[src/rtl/phase_sequencer.sv]
// Phase sequencer: steps the 3-bit instruction phase for the multi-cycle core, handles start/stop, single-step, memory stalls and HLT.
// All outputs registered (one edge per phase step); mem_wait holds the phase in masked phases and never cuts an instruction short.
module phase_sequencer #(
  parameter int unsigned       NPHASE    = 6,
  parameter logic [NPHASE-1:0] WAIT_MASK = 6'b010001,
  parameter int unsigned       CNT_W     = 16
) (
  input  logic             clk,
  input  logic             rst,
  input  logic             exec,
  input  logic             step_mode,
  input  logic             hlt,
  input  logic             mem_wait,
  output logic [2:0]       phase,
  output logic             running,
  output logic             halted,
  output logic [CNT_W-1:0] inst_count
);

  typedef enum logic [1:0] {
    IDLE = 2'd0,
    RUN  = 2'd1,
    HALT = 2'd2
  } state_t;

  localparam logic [2:0]       LAST_PHASE = 3'(NPHASE - 1);
  localparam logic [CNT_W-1:0] CNT_ONE    = CNT_W'(1);

  state_t           state, state_n;
  logic [2:0]       phase_n;
  logic             stop_pend, stop_pend_n;
  logic [CNT_W-1:0] inst_count_n;
  logic [7:0]       wait_mask_ext;
  logic             stall;

  // Widen the mask so any 3-bit phase indexes it safely.
  assign wait_mask_ext = 8'(WAIT_MASK);
  assign stall         = mem_wait && wait_mask_ext[phase];

  always_ff @(posedge clk or negedge rst) begin
    if (!rst) begin
      state      <= IDLE;
      phase      <= 3'd0;
      stop_pend  <= 1'b0;
      inst_count <= '0;
    end else begin
      state      <= state_n;
      phase      <= phase_n;
      stop_pend  <= stop_pend_n;
      inst_count <= inst_count_n;
    end
  end

  always_comb begin
    state_n      = state;
    phase_n      = phase;
    stop_pend_n  = stop_pend;
    inst_count_n = inst_count;
    case (state)
      IDLE: begin
        phase_n     = 3'd0;
        stop_pend_n = 1'b0;
        if (exec) state_n = RUN;
      end
      RUN: begin
        if (hlt && (phase != 3'd0)) begin
          state_n      = HALT;
          phase_n      = 3'd0;
          stop_pend_n  = 1'b0;
          inst_count_n = inst_count + CNT_ONE;
        end else begin
          if (exec) stop_pend_n = 1'b1;
          if (stall) begin
            phase_n = phase;
          end else if (phase < LAST_PHASE) begin
            phase_n = phase + 3'd1;
          end else begin
            // Boundary: an exec arriving this very cycle stops here too.
            phase_n      = 3'd0;
            inst_count_n = inst_count + CNT_ONE;
            stop_pend_n  = 1'b0;
            if (step_mode || stop_pend || exec) state_n = IDLE;
          end
        end
      end
      HALT: begin
        phase_n     = 3'd0;
        stop_pend_n = 1'b0;
      end
      default: begin
        state_n     = IDLE;
        phase_n     = 3'd0;
        stop_pend_n = 1'b0;
      end
    endcase
  end

  assign running = (state == RUN);
  assign halted  = (state == HALT);

endmodule

[config.mk]
export PLATFORM = ihp-sg13g2
export DESIGN_NAME = phase_sequencer
export DESIGN_NICKNAME = d
export VERILOG_FILES = /design/src/rtl/phase_sequencer.sv
export SDC_FILE = /design/constraint.sdc
export NUM_CORES = 1
export LEC_CHECK = 0
export ABC_AREA = 0
export BUFFER_PORTS_ARGS = -buffer_cell sg13g2_buf_2
export CAP_MARGIN = 0
export CORE_MARGIN = 20
export CORE_UTILIZATION = 50
export CTS_BUF_LIST = sg13g2_buf_8
export DETAILED_ROUTE_END_ITERATION = 7
export GPL_TIMING_DRIVEN = 0
export PLACE_DENSITY = 0.88
export SYNTH_ARGS = -nofsm -noshare
export SYNTH_HDL_FRONTEND = slang
export SYNTH_SLANG_ARGS = --single-unit
[constraint.sdc]
create_clock -name clk -period 1 [get_ports clk]
set_input_delay 0.2 -clock clk [delete_from_list [all_inputs] [get_ports clk]]
set_output_delay 0.2 -clock clk [all_outputs]
set_load 0.01 [all_outputs]
==> impl_metrics.ini <==
[yosys]
synth_cell_type_count = 26
ys_ff_latch = 22
syn_area_um2 = 1990
syn_nets = 105
synth-seq-area-share_pct = 54.1
avgSynthCellArea_um2 = 20.1
ys_warn_count = 1
syn-instance-count = 99

[pwr]
vdd_drop_max_uv = 7320
p_leak_uw = 0.0750
power_density_nw_per_um2 = 1120
finalPower_uw = 3080

[finish]
antennaDiodeCount = 0
multi_input_area_um2 = 875
regArea_um2 = 1090
final_common_cell = buf_2
drive_above_1_share_pct = 40.6
fill_cells = 147
nets = 166
design_area_um2 = 2740
layout_common_cells = 26 x buf_2, 21 x buf_1, 13 x dfrbpq_1
area_growth_pct = 37.3

[flow_run]
drv_cap = 0

[detailed_routing]
routed_wl_um = 4060
drc = 0
wl_metal4_um = 151
wl_metal3_um = 1700
dr.pass1.iters = 4
routedWlPerCell_um = 25.4
ant_nets = 0
vias = 915
wl_metal2_um = 2210
vias_per_cell = 5.72
drt_iter0_markers = 71

[grt]
grt_max_degree = 9
globalRouteOverflowTotal = 0
antenna_found_initial = 0
grt_pass1_vias = 990
grt_use_total_pct = 5.23
grt_pass1_wl_um = 6140

[die]
std_cell_rows = 15
die_h_um = 103
initial_utilization_pct = 55.9
ios = 27
design.die.area_um2 = 10600
core_area_um2 = 3570
taps = 0
die_w_um = 103

[sta]
hold_ws_ns = 0.246
setup_tns_ns = -0.00329
fmax_mhz = 998
fanout_violations = 0
finalSetupViolCount = 2
fin_crit_sh_pct = 100
layout_min_cycle_time_ns = 1.00
maxSlewHeadroom_pct = 91.1
maxSlewViolCount = 0
worst_pin_slew_ns = 0.224
worst_slack_ns = -0.00238
finalClockSkew_ns = 0.00171
rsz0062_at_grt = true
finalHoldViolations = 0

[worst_setup_path]
required_ns = 1.01
crit_path_start_kind = flip-flop
worstSetupEndpointType = flip-flop
critPathKind = reg2reg
arrival_ns = 1.01
crit_fanout = 7

[clock_tree]
cts_tree = done
cts-buffers-inserted = 5
cts_sinks = 22
cts_buffer_depth = 2
cts_hold_buf = 0
htree_levels = 2
clk_pin_slew_worst_paths_ns = 0.03
root_buffer = buf_8
clk_latency_ns = 0.14

[worst_hold_path]
min_path_type = in2reg

[placement]
place_area_um2 = 2260
place_hpwl_um = 2720
io_buffers = 26
gp_congestion = 0.513

[status]
status = finished with violations
violations = setup timing
==> logic make-up after synthesis <==
logic type             Yosys count  share of synthesized area, %
flip-flops                      22                          54.1
AO/OA/AOI/OAI                    8                          4.55
XOR/XNOR                        17                          12.4
buffers and inverters            5                          3.01
AND/OR/NAND/NOR                 47                          26.0
==> cells in the mapped netlist, drive strengths merged <==
cell type / instances / area, um2
or2: 2 / 18.1
inv: 3 / 21.8
a221oi: 1 / 14.5
nor4: 6 / 131
dfrbpq: 22 / 1080
and4: 3 / 45.4
a21o: 1 / 12.7
nor3: 5 / 45.4
nand3: 6 / 54.4
a22oi: 2 / 21.7
a21oi: 1 / 14.5
nor2b: 2 / 18.1
nand2b: 3 / 32.7
nand4: 5 / 54.4
nor2: 6 / 43.5
o21ai: 3 / 27.2
xnor2: 10 / 145
nand2: 6 / 47.2
and2: 3 / 27.2
buf: 2 / 38.1
xor2: 7 / 102
==> flip-flops by register name, indices dropped and copies added (netlist names) <==
register and cells:
inst_count 16, state 2, stop_pend 1, phase 3
==> what timing repair did <==
item / 4_1_cts / 5_1_grt
hold endpoints to repair: 0 / 0
setup endpoints to repair: 17 / 16
pin swaps: 15 / 16
setup buffers: 16 / 8
resized for setup: 16 / 10
==> critical path: stages (launching register included) <==
cell and delay, ns:
dfrbpq_2 0.19, and4_1 0.17, nand4_1 0.12, buf_4 0.14, buf_1 0.08, nor3_2 0.08, xnor2_1 0.10
==> through the flow <==
stage	std cells	setup WS (ns)	utilization [%]
6_report	160	-0.00238	76.7
3_5_place_dp	130	-0.240	63.5
3_3_place_gp	125	-0.0247	62.5
2_1_floorplan	99	0.0183	-
5_1_grt	160	-0.0850	76.7
4_1_cts	153	-0.0438	73.0
==> where the power goes <==
part           internal, uW  switching (uW)  total, uW
clock network           374             215        589
registers              1430             107       1540
logic                   510             442        952
total                  2310             763       3080
==> layer usage <==
layer   global-route usage [%]  vias to the layer above  share of wire (%)
Metal3                    8.10                       18                 42
Metal4                       0                        0                3.7
Metal2                    13.5                      407                 54
Metal1                       -                      490                  -
Metal5                       0                        -                  0
==> path summary, 6_finish.rpt <==
kind	startpoint	end	slack, ns	cells after the start
worst min register to register	inst_count[8]$_DFFE_PN0P_	inst_count[8]$_DFFE_PN0P_	0.29	1
max in group asynchronous	rst	inst_count[10]$_DFFE_PN0P_	0.26	3
worst max register to register	inst_count[7]$_DFFE_PN0P_	inst_count[9]$_DFFE_PN0P_	-0.002	6
min in group asynchronous	rst	stop_pend$_DFF_PN0_	0.45	2
worst min-delay path	hlt	phase[2]$_DFFE_PN0P_	0.25	2
worst max-delay path	inst_count[7]$_DFFE_PN0P_	inst_count[9]$_DFFE_PN0P_	-0.002	6
==> area by class of cell <==
| type | instances | share of cell area (%) |
|---|---|---|
| multi-input cells | 72 | 32.0 |
| repair buffers | 54 | 21.2 |
| clock inverters | 2 | 0.398 |
| clock buffers | 5 | 4.31 |
| inverters | 3 | 0.796 |
| flip-flops and latches | 22 | 40.0 |
| plain buffers | 2 | 1.39 |
Note: power is estimated with default switching activity, not from simulation.
